**config.mk**
```make
export PLATFORM = asap7
export DESIGN_NAME = oled_sdi_receiver
export DESIGN_NICKNAME = d
export VERILOG_FILES = /design/src/rtl/oled_pkg.sv /design/src/rtl/oled_sdi_deserialiser.sv /design/src/rtl/oled_sdi_receiver.sv
export SDC_FILE = /design/constraint.sdc
export NUM_CORES = 1
export LEC_CHECK = 0
export BUFFER_PORTS_ARGS = -buffer_cell BUFx2_ASAP7_75t_R
export CELL_PAD_IN_SITES_DETAIL_PLACEMENT = 1
export CELL_PAD_IN_SITES_GLOBAL_PLACEMENT = 1
export CORE_MARGIN = 1
export CORE_UTILIZATION = 49
export CORNER = WC
export DETAILED_ROUTE_END_ITERATION = 12
export PLACE_DENSITY = 0.79
export SLEW_MARGIN = 20
export SYNTH_ARGS = -nofsm -noshare
export SYNTH_HDL_FRONTEND = slang
export SYNTH_SLANG_ARGS = --single-unit
```
**constraint.sdc**
```tcl
# times in ps, capacitances in fF
create_clock -name HCLK -period 620 [get_ports HCLK]
set_clock_uncertainty 10 [all_clocks]
set_input_delay 31 -clock HCLK [delete_from_list [all_inputs] [get_ports HCLK]]
set_output_delay 31 -clock HCLK [all_outputs]
set_load 5 [all_outputs]
```
**src/rtl/oled_pkg.sv**
```systemverilog
// Shared constants and decoder state type for the OLED serial-link receiver.
package oled_pkg;

    localparam logic [7:0] CMD_SETX     = 8'h15;
    localparam logic [7:0] CMD_SETY     = 8'h75;
    localparam logic [7:0] CMD_SETPIXEL = 8'h5C;
    localparam logic [7:0] CMD_NORMAL   = 8'hA6;
    localparam logic [7:0] CMD_INVERT   = 8'hA7;

    localparam logic [15:0] COLOUR_BLUE  = 16'h063C;
    localparam logic [15:0] COLOUR_WHITE = 16'hFFFF;

    typedef enum logic [2:0] {
        IDLE,
        X0,
        X1,
        Y0,
        Y1,
        PIX_HI,
        PIX_LO,
        SKIP
    } dec_state_t;

endpackage

```
**src/rtl/oled_sdi_deserialiser.sv**
```systemverilog
// Oversamples SCLK with HCLK and assembles MSB-first bytes framed by nCS.
module oled_sdi_deserialiser (
    input  logic       HCLK,
    input  logic       HRESETn,
    input  logic       nCS,
    input  logic       DnC,
    input  logic       SDIN,
    input  logic       SCLK,
    output logic [7:0] rx_byte,
    output logic       byte_dnc,
    output logic       byte_valid,
    output logic       framing_err
);

    logic       sclk_q, sclk_d;
    logic [6:0] shift_q, shift_d;
    logic [2:0] bit_cnt_q, bit_cnt_d;
    logic [7:0] rx_byte_q, rx_byte_d;
    logic       byte_dnc_q, byte_dnc_d;
    logic       byte_valid_q, byte_valid_d;
    logic       framing_err_q, framing_err_d;
    logic       bit_take;

    // A rising SCLK is seen as high now but low last cycle; one high cycle suffices.
    assign bit_take = !nCS && SCLK && !sclk_q;

    always_comb begin
        sclk_d        = SCLK;
        shift_d       = shift_q;
        bit_cnt_d     = bit_cnt_q;
        rx_byte_d     = rx_byte_q;
        byte_dnc_d    = byte_dnc_q;
        byte_valid_d  = 1'b0;
        framing_err_d = 1'b0;
        if (nCS) begin
            bit_cnt_d     = 3'd0;
            framing_err_d = (bit_cnt_q != 3'd0);
        end else if (bit_take) begin
            shift_d = {shift_q[5:0], SDIN};
            if (bit_cnt_q == 3'd7) begin
                rx_byte_d    = {shift_q, SDIN};
                byte_dnc_d   = DnC;
                byte_valid_d = 1'b1;
                bit_cnt_d    = 3'd0;
            end else begin
                bit_cnt_d = bit_cnt_q + 3'd1;
            end
        end
    end

    always_ff @(posedge HCLK or negedge HRESETn) begin
        if (!HRESETn) begin
            sclk_q        <= 1'b0;
            shift_q       <= '0;
            bit_cnt_q     <= '0;
            rx_byte_q     <= '0;
            byte_dnc_q    <= 1'b0;
            byte_valid_q  <= 1'b0;
            framing_err_q <= 1'b0;
        end else begin
            sclk_q        <= sclk_d;
            shift_q       <= shift_d;
            bit_cnt_q     <= bit_cnt_d;
            rx_byte_q     <= rx_byte_d;
            byte_dnc_q    <= byte_dnc_d;
            byte_valid_q  <= byte_valid_d;
            framing_err_q <= framing_err_d;
        end
    end

    assign rx_byte     = rx_byte_q;
    assign byte_dnc    = byte_dnc_q;
    assign byte_valid  = byte_valid_q;
    assign framing_err = framing_err_q;

endmodule

```
**src/rtl/oled_sdi_receiver.sv**
```systemverilog
// Display-side OLED link receiver: decodes window/pixel/invert commands and
// emits one pixel-write strobe per 16-bit colour.
module oled_sdi_receiver
    import oled_pkg::*;
#(
    parameter int COLS   = 128,
    parameter int ROWS   = 128,
    parameter int ADDR_W = 7
) (
    input  logic              HCLK,
    input  logic              HRESETn,
    input  logic              nCS,
    input  logic              DnC,
    input  logic              SDIN,
    input  logic              SCLK,
    output logic              pix_we,
    output logic [ADDR_W-1:0] pix_x,
    output logic [ADDR_W-1:0] pix_y,
    output logic [15:0]       pix_colour,
    output logic              invert,
    output logic [15:0]       pixel_count,
    output logic              framing_err,
    output logic              cmd_err
);

    localparam logic [ADDR_W-1:0] X_MAX = ADDR_W'(COLS - 1);
    localparam logic [ADDR_W-1:0] Y_MAX = ADDR_W'(ROWS - 1);
    localparam logic [ADDR_W-1:0] ONE   = ADDR_W'(1);

    logic [7:0] rx_byte;
    logic       rx_dnc;
    logic       rx_valid;

    dec_state_t        state_q, state_d;
    logic [ADDR_W-1:0] x_start_q, x_start_d, x_end_q, x_end_d;
    logic [ADDR_W-1:0] y_start_q, y_start_d, y_end_q, y_end_d;
    logic [ADDR_W-1:0] x_ptr_q, x_ptr_d, y_ptr_q, y_ptr_d;
    logic [ADDR_W-1:0] pix_x_q, pix_x_d, pix_y_q, pix_y_d;
    logic [7:0]        hi_q, hi_d;
    logic              pix_we_q, pix_we_d;
    logic [15:0]       pix_colour_q, pix_colour_d;
    logic              invert_q, invert_d;
    logic [15:0]       pixel_count_q, pixel_count_d;
    logic              cmd_err_q, cmd_err_d;

    oled_sdi_deserialiser u_deser (
        .HCLK        (HCLK),
        .HRESETn     (HRESETn),
        .nCS         (nCS),
        .DnC         (DnC),
        .SDIN        (SDIN),
        .SCLK        (SCLK),
        .rx_byte     (rx_byte),
        .byte_dnc    (rx_dnc),
        .byte_valid  (rx_valid),
        .framing_err (framing_err)
    );

    always_comb begin
        state_d       = state_q;
        x_start_d     = x_start_q;
        x_end_d       = x_end_q;
        y_start_d     = y_start_q;
        y_end_d       = y_end_q;
        x_ptr_d       = x_ptr_q;
        y_ptr_d       = y_ptr_q;
        pix_x_d       = pix_x_q;
        pix_y_d       = pix_y_q;
        hi_d          = hi_q;
        pix_we_d      = 1'b0;
        pix_colour_d  = pix_colour_q;
        invert_d      = invert_q;
        pixel_count_d = pixel_count_q;
        cmd_err_d     = 1'b0;
        if (rx_valid && !rx_dnc) begin
            // Any command restarts decoding, discarding a half-received pixel.
            case (rx_byte)
                CMD_SETX: state_d = X0;
                CMD_SETY: state_d = Y0;
                CMD_SETPIXEL: begin
                    state_d = PIX_HI;
                    x_ptr_d = x_start_q;
                    y_ptr_d = y_start_q;
                end
                CMD_NORMAL: begin
                    invert_d = 1'b0;
                    state_d  = IDLE;
                end
                CMD_INVERT: begin
                    invert_d = 1'b1;
                    state_d  = IDLE;
                end
                default: begin
                    cmd_err_d = 1'b1;
                    state_d   = SKIP;
                end
            endcase
        end else if (rx_valid) begin
            case (state_q)
                IDLE: cmd_err_d = 1'b1;
                X0: begin
                    x_start_d = rx_byte[ADDR_W-1:0];
                    state_d   = X1;
                end
                X1: begin
                    x_end_d = rx_byte[ADDR_W-1:0];
                    state_d = IDLE;
                end
                Y0: begin
                    y_start_d = rx_byte[ADDR_W-1:0];
                    state_d   = Y1;
                end
                Y1: begin
                    y_end_d = rx_byte[ADDR_W-1:0];
                    state_d = IDLE;
                end
                PIX_HI: begin
                    hi_d    = rx_byte;
                    state_d = PIX_LO;
                end
                PIX_LO: begin
                    pix_we_d      = 1'b1;
                    pix_x_d       = x_ptr_q;
                    pix_y_d       = y_ptr_q;
                    pix_colour_d  = {hi_q, rx_byte};
                    pixel_count_d = pixel_count_q + 16'd1;
                    state_d       = PIX_HI;
                    // Raster order inside the window; a start above end wraps through 0.
                    if (x_ptr_q == x_end_q) begin
                        x_ptr_d = x_start_q;
                        if (y_ptr_q == y_end_q) begin
                            y_ptr_d = y_start_q;
                        end else begin
                            y_ptr_d = (y_ptr_q == Y_MAX) ? '0 : y_ptr_q + ONE;
                        end
                    end else begin
                        x_ptr_d = (x_ptr_q == X_MAX) ? '0 : x_ptr_q + ONE;
                    end
                end
                SKIP: state_d = SKIP;
                default: state_d = IDLE;
            endcase
        end
    end

    always_ff @(posedge HCLK or negedge HRESETn) begin
        if (!HRESETn) begin
            state_q       <= IDLE;
            x_start_q     <= '0;
            x_end_q       <= X_MAX;
            y_start_q     <= '0;
            y_end_q       <= Y_MAX;
            x_ptr_q       <= '0;
            y_ptr_q       <= '0;
            pix_x_q       <= '0;
            pix_y_q       <= '0;
            hi_q          <= '0;
            pix_we_q      <= 1'b0;
            pix_colour_q  <= '0;
            invert_q      <= 1'b0;
            pixel_count_q <= '0;
            cmd_err_q     <= 1'b0;
        end else begin
            state_q       <= state_d;
            x_start_q     <= x_start_d;
            x_end_q       <= x_end_d;
            y_start_q     <= y_start_d;
            y_end_q       <= y_end_d;
            x_ptr_q       <= x_ptr_d;
            y_ptr_q       <= y_ptr_d;
            pix_x_q       <= pix_x_d;
            pix_y_q       <= pix_y_d;
            hi_q          <= hi_d;
            pix_we_q      <= pix_we_d;
            pix_colour_q  <= pix_colour_d;
            invert_q      <= invert_d;
            pixel_count_q <= pixel_count_d;
            cmd_err_q     <= cmd_err_d;
        end
    end

    assign pix_we      = pix_we_q;
    assign pix_x       = pix_x_q;
    assign pix_y       = pix_y_q;
    assign pix_colour  = pix_colour_q;
    assign invert      = invert_q;
    assign pixel_count = pixel_count_q;
    assign cmd_err     = cmd_err_q;

endmodule

```
==> out/metrics.csv, run 1 <==
stage,metric,value,unit
run_status,outcome,"finished, final reports clean",
die,coreArea,183,um^2
critical_path,path_class,register to register,
cts,cts_made_buffers,17,
timing,holdWs,2.66,ps
global_route,grt-ovfl-total,0,
synthesis,yosys_warnings,1,
final_layout,antenna_cells,0,
die,rows,50,
power,cellLeakagePower,1250,nW
timing,period_share,88.6,%
routing,vias,5970,
placement,dp_slack,84.2,ps
placement,dp.cells,851,
synthesis,yosys_register_bits,124,
timing,worstMarginPinSlew,217,ps
synthesis,avgSynthCellArea,0.152,um^2
cts,cts_tree,done,
routing,wire_per_inst,2.03,um
final_layout,fin_util,58.9,%
cts,cts.sinks,124,
final_layout,nets,795,
global_route,grt_use_total,9.46,%
die,die_w,15.6,um
critical_path,startpoint_type,register,
worst_hold_path,hp-class,input port to asynchronous set/reset pin,
power,vdd_drop_max,1490,uV
timing,rsz0062_at_grt,no,
die,die_y,15.6,um
global_route,grt_pass1_wl,2940,um
critical_path,slowest_delay,140,ps
synthesis,ys_seq_area_share,51.9,%
timing,tns,0,ps
final_layout,final_layout_size_suffix_gt1_share,33.2,%
synthesis,synthFlopType,DFFASRHQNx1,
critical_path,timing.critical_path.from,u_deser.byte_valid,
routing,drc,0,
timing,setup_violations,0,
die,io_pins,56,
timing,fin_ws,71.0,ps
critical_path,cpMaxStageDelayCell,OA31x2,
routing,vias_per_cell,6.62,
timing,finalHoldViolCount,0,
critical_path,r2r-start,u_deser.byte_valid,
cts,h-tree-depth,4,
cts,cts_hold_buffers,19,
timing,fmax,1820,MHz
cts,cts-root-buf,BUFx4,
die,start_util,49.5,%
final_layout,area_growth,19.1,%
timing,fin_crit,549,ps
timing,slew_headroom,32.3,%
synthesis,postSynthCellCount,595,
cts,clk_latency,123,ps
cts,clk_transition_reported_paths,22,ps
placement,gp_routability_congestion,0.552,
cts,cts.path.max_buffers,2,
global_route,grt_pass1_vias,5657,
placement,io_buffers,55,
placement,place_hpwl,1300,um
critical_path,endpoint_kind,register,
flow_run,max_cap_violations,0,
synthesis,syn_area,90.5,um^2
synthesis,yosysUniqueCellTypes,35,
critical_path,worst-endpoint-arrival,629,ps
timing,slew_violations,0,
final_layout,finalNonFillerCells,902,
routing,ant_nets,0,
die,dieArea,243,um^2
critical_path,required,700,ps
global_route,grt_max_degree,64,
routing,first_pass_iters,4,
power,power_density,2990,nW/um^2
synthesis,ys_async_sr_fraction,100,%
cts,postCtsSetupBuffers,0,
critical_path,cp_cell_sequence,"INVx1, NAND2x1, OA31x2, OR3x1, AND4x1",
routing,drtIter0Drc,130,
routing,routed_wl,1830,um
critical_path,crit_path_max_fanout,22,
## stage by stage
stage / power (W) / instance area, um^2
6_report: 0.000323 / 108
5_1_grt: 0.000332 / 108
4_1_cts: 0.000324 / 108
3_5_place_dp: 0.000130 / 101
3_3_place_gp: 0.000130 / 101
2_1_floorplan: 0.000124 / 95.9
## metal layers
metal	track usage (%)	vias to the layer above	wire length [um]
M3	19.8	283	956
M7	0	-	0
M4	2.48	37	141
M1	-	2216	-
M6	0	0	0
M5	2.34	0	34
M2	21.6	3434	700
## cell usage after synthesis (all sizes together) (13+ instances only)
cell type,number,area share (%)
DFFASRHQN,124,52
NAND2,87,8.4
INV,79,3.8
OA21,78,8.8
BUF,34,2.8
OR3,33,3.2
XOR2,16,2.8
AND2,15,1.4
OA211,14,1.8
OR4,14,1.6
XNOR2,13,2.4
## critical path, delay by kind of cell, from the launching register on
kind / cells / cell delay (ps)
and+or+nand+nor: 3 / 196
AOI/OAI and AO/OA: 1 / 140
DFF: 1 / 113
buffers and inverters: 1 / 49
## layout by cell type, fill, tap and decap left out, types with 2 or more instances in the layout
cell	Yosys	layout
OA22x2	3	3
INVx3	0	7
INVx1	79	78
OAI22x1	2	2
OR3x1	33	33
BUFx2	33	82
AO21x1	10	10
AO22x1	2	2
BUFx5	0	2
XNOR2x2	9	9
AOI21x1	10	10
XOR2x2	16	16
NAND3x1	3	3
OAI21x1	7	7
OR5x1	5	5
OR2x2	8	8
XNOR2x1	4	4
AND2x2	15	15
OA211x2	14	14
NOR3x1	2	2
OA21x2	78	78
AND3x1	8	8
AND4x1	6	6
AOI22x1	4	4
OR4x1	14	14
DFFASRHQNx1	124	124
NOR2x1	9	9
TIEHIx1	1	124
BUFx10	0	19
INVx5	0	5
AO221x1	2	2
NAND2x1	87	87
## cells by family (layout without fill, tap and decap cells)
| logic type | Yosys count | in the layout | share of synthesized area (%) |
|---|---|---|---|
| XOR/XNOR | 29 | 29 | 5.20 |
| adder cells (fa/ha/maj) | 1 | 1 | 0.145 |
| other | 1 | 124 | 0.0483 |
| AND/OR/NAND/NOR | 191 | 191 | 19.4 |
| AO/OA/AOI/OAI | 136 | 136 | 16.6 |
| flip-flops | 124 | 124 | 51.9 |
| buffers and inverters | 113 | 197 | 6.64 |
## final timing paths
path	to	slack, ps	cells after the start
min in group HCLK	u_deser.sclk_q	5	5
worst max-delay path	x_ptr_q[4]	71	5
worst min register to register	u_deser.shift_q[6]	80	1
worst min-delay path	y_end_q[0]	3	5
worst max register to register	x_ptr_q[4]	71	5
max in group asynchronous	y_end_q[6]	484	5
## power by group
part	internal [W]	total [W]	switching, W
clock network	0.000112	0.000193	0.0000806
logic	0.00000449	0.0000166	0.0000112
registers	0.000109	0.000113	0.00000355
## cell type report
class / instances / area (um^2)
multi-input cells: 357 / 37.4
tie cells: 124 / 5.42
clock buffers: 20 / 3.98
inverters: 79 / 3.48
flip-flops and latches: 124 / 47.0
clock inverters: 12 / 1.04
fillers: 1275 / 75.2
repair buffers: 86 / 6.47
well taps: 100 / 2.92
## state kept, by name (all words and copies together), names as in the netlist, 8 cells and up
signal and count:
pix_colour 16, hi_q 8, pixel_count 16, u_deser.rx_byte 8
No activity file was read; power rests on OpenSTA's default activity.
==> run 2, diff against run 1 <==
Settings changed: CORE_UTILIZATION 49 to 35, PLACE_DENSITY 0.79 to 0.6, TNS_END_PERCENT from default to 10.
Clock period 620 ps to 560 ps, I/O delays scaled along.
==> out/metrics.csv, run 2 (synthesized netlist as in run 1, its figures left out) <==
stage,metric,value,unit
timing,tns,0,ps
final_layout,nets,811,
placement,placed_cell_area,103,um^2
timing,slew_headroom,33.8,%
timing,setup_violations,0,
final_layout,fin_util,43.0,%
cts,cts-root-buf,BUFx4,
timing,slew_violations,0,
worst_hold_path,hp-class,input port to register,
cts,cts_made_buffers,17,
final_layout,final_layout_size_suffix_gt1_share,34.5,%
timing,period_share,94.8,%
die,die_y,18.1,um
global_route,grt_max_degree,67,
final_layout,layout_common_cells,"124 x DFFASRHQNx1, 124 x TIEHIx1, 100 x BUFx2, 87 x NAND2x1",
placement,dp_slack,39.7,ps
critical_path,crit_path_max_fanout,22,
flow_run,max_cap_violations,0,
power,cellLeakagePower,1290,nW
routing,wire_per_inst,2.02,um
routing,m2_length,804,um
cts,clk_latency,124,ps
final_layout,n_fill_cell,1545,
routing,drtIter0Drc,124,
final_layout,antenna_cells,0,
timing,fin_ws,29.2,ps
timing,fmax,1880,MHz
critical_path,critPathTopFamily,simple AND/OR/NAND/NOR gates,
run_status,outcome,"finished, final reports clean",
placement,gp_routability_congestion,0.598,
cts,cts_tree,done,
timing,fin_crit,531,ps
cts,cts.path.max_buffers,2,
critical_path,slowest_delay,128,ps
routing,routed_wl,1890,um
routing,dr_wl_m3,930,um
placement,place_hpwl,1350,um
routing,first_pass_iters,3,
critical_path,endpoint_kind,register,
power,power_density,3350,nW/um^2
power,vdd_drop_max,1350,uV
global_route,grt_use_total,7.28,%
critical_path,cpMaxStageDelayCell,DFFASRHQNx1,
final_layout,regArea,47.0,um^2
routing,ant_nets,0,
routing,m4_length,109,um
timing,worstMarginPinSlew,212,ps
routing,vias,6046,
placement,io_buffers,55,
critical_path,startpoint_type,register,
critical_path,path_class,register to register,
cts,clk_transition_reported_paths,21,ps
die,start_util,35.4,%
global_route,grt-ovfl-total,0,
routing,drc,0,
critical_path,required,659,ps
critical_path,cp_cell_sequence,"OR3x1, OR3x1, OA31x2, OR4x1, OA211x2",
final_layout,multi_input_area,37.4,um^2
critical_path,worst-endpoint-arrival,630,ps
final_layout,postLayoutCellArea,110,um^2
timing,finalHoldViolCount,0,
timing,rsz0062_at_grt,no,
critical_path,path_buf_inv,0,
cts,postCtsSetupBuffers,0,
cts,cts.sinks,124,
global_route,grt_pass1_vias,5807,
final_layout,area_growth,21.3,%
global_route,grt_pass1_wl,3020,um
die,die_w,18.1,um
die,coreArea,255,um^2
die,io_pins,56,
critical_path,cp_common_cell,OR3x1,
routing,vias_per_cell,6.46,
die,dieArea,327,um^2
cts,h-tree-depth,4,
die,rows,59,
## run 2: cell count changes in the layout (fill, tap and decap cells not counted), sizes merged
| cell | previous run | this run |
|---|---|---|
| BUF | 106 | 127 |
| INV | 91 | 86 |
## run 2: layout make-up
class | count | area share, %
sequential | 124 | 42.8
multi-input combinational | 357 | 34.1
timing repair buffer | 102 | 7.01
tie | 124 | 4.94
clock buffer | 25 | 4.26
inverter | 79 | 3.17
tap | 118 | 3.13
clock inverter | 7 | 0.545
## run 2: final timing paths
check / from / end / slack (ps) / cells past startpoint
setup / recovery: u_deser.byte_dnc / y_ptr_q[0] / 29 / 5
hold / removal: DnC / u_deser.byte_dnc / 5 / 5
setup reg to reg: u_deser.byte_dnc / y_ptr_q[0] / 29 / 5
hold reg to reg: u_deser.shift_q[6] / u_deser.shift_q[6] / 78 / 1
max in group asynchronous: HRESETn / y_end_q[3] / 417 / 5
min in group asynchronous: HRESETn / x_start_q[4] / 11 / 5
## run 2: worst min-delay path: cells and delay by family
kind / cells / cell delay (ps)
AO/OA/AOI/OAI: 1 / 29
buffers and inverters: 4 / 103
## run 2: stage by stage
| stage | total power (W) | hold WS [ps] | cells |
|---|---|---|---|
| floorplan | 0.000137 | -24.8 | 718 |
| global placement | 0.000144 | 27.9 | 885 |
| detailed placement | 0.000144 | 28.4 | 885 |
| CTS | 0.000371 | 2.88 | 936 |
| global route | 0.000380 | 1.73 | 936 |
| finish | 0.000368 | 5.40 | 936 |
## run 2: layer usage
metal | share of wire, % | track usage [%]
M4 | 5.8 | 1.82
M5 | 2.4 | 2.14
M6 | 0 | 0
M7 | 0 | 0
M2 | 43 | 17.5
M3 | 49 | 14.3
## run 2: timing repair
action	CTS	global route
setup endpoints to repair	0	0
endpoints found under the hold margin	81	0
hold buffers	19	0
## run 2: report_power, final
part | internal, W | switching, W
Clock | 0.000138 | 0.0000861
Combinational | 0.00000520 | 0.0000124
Sequential | 0.000121 | 0.00000353
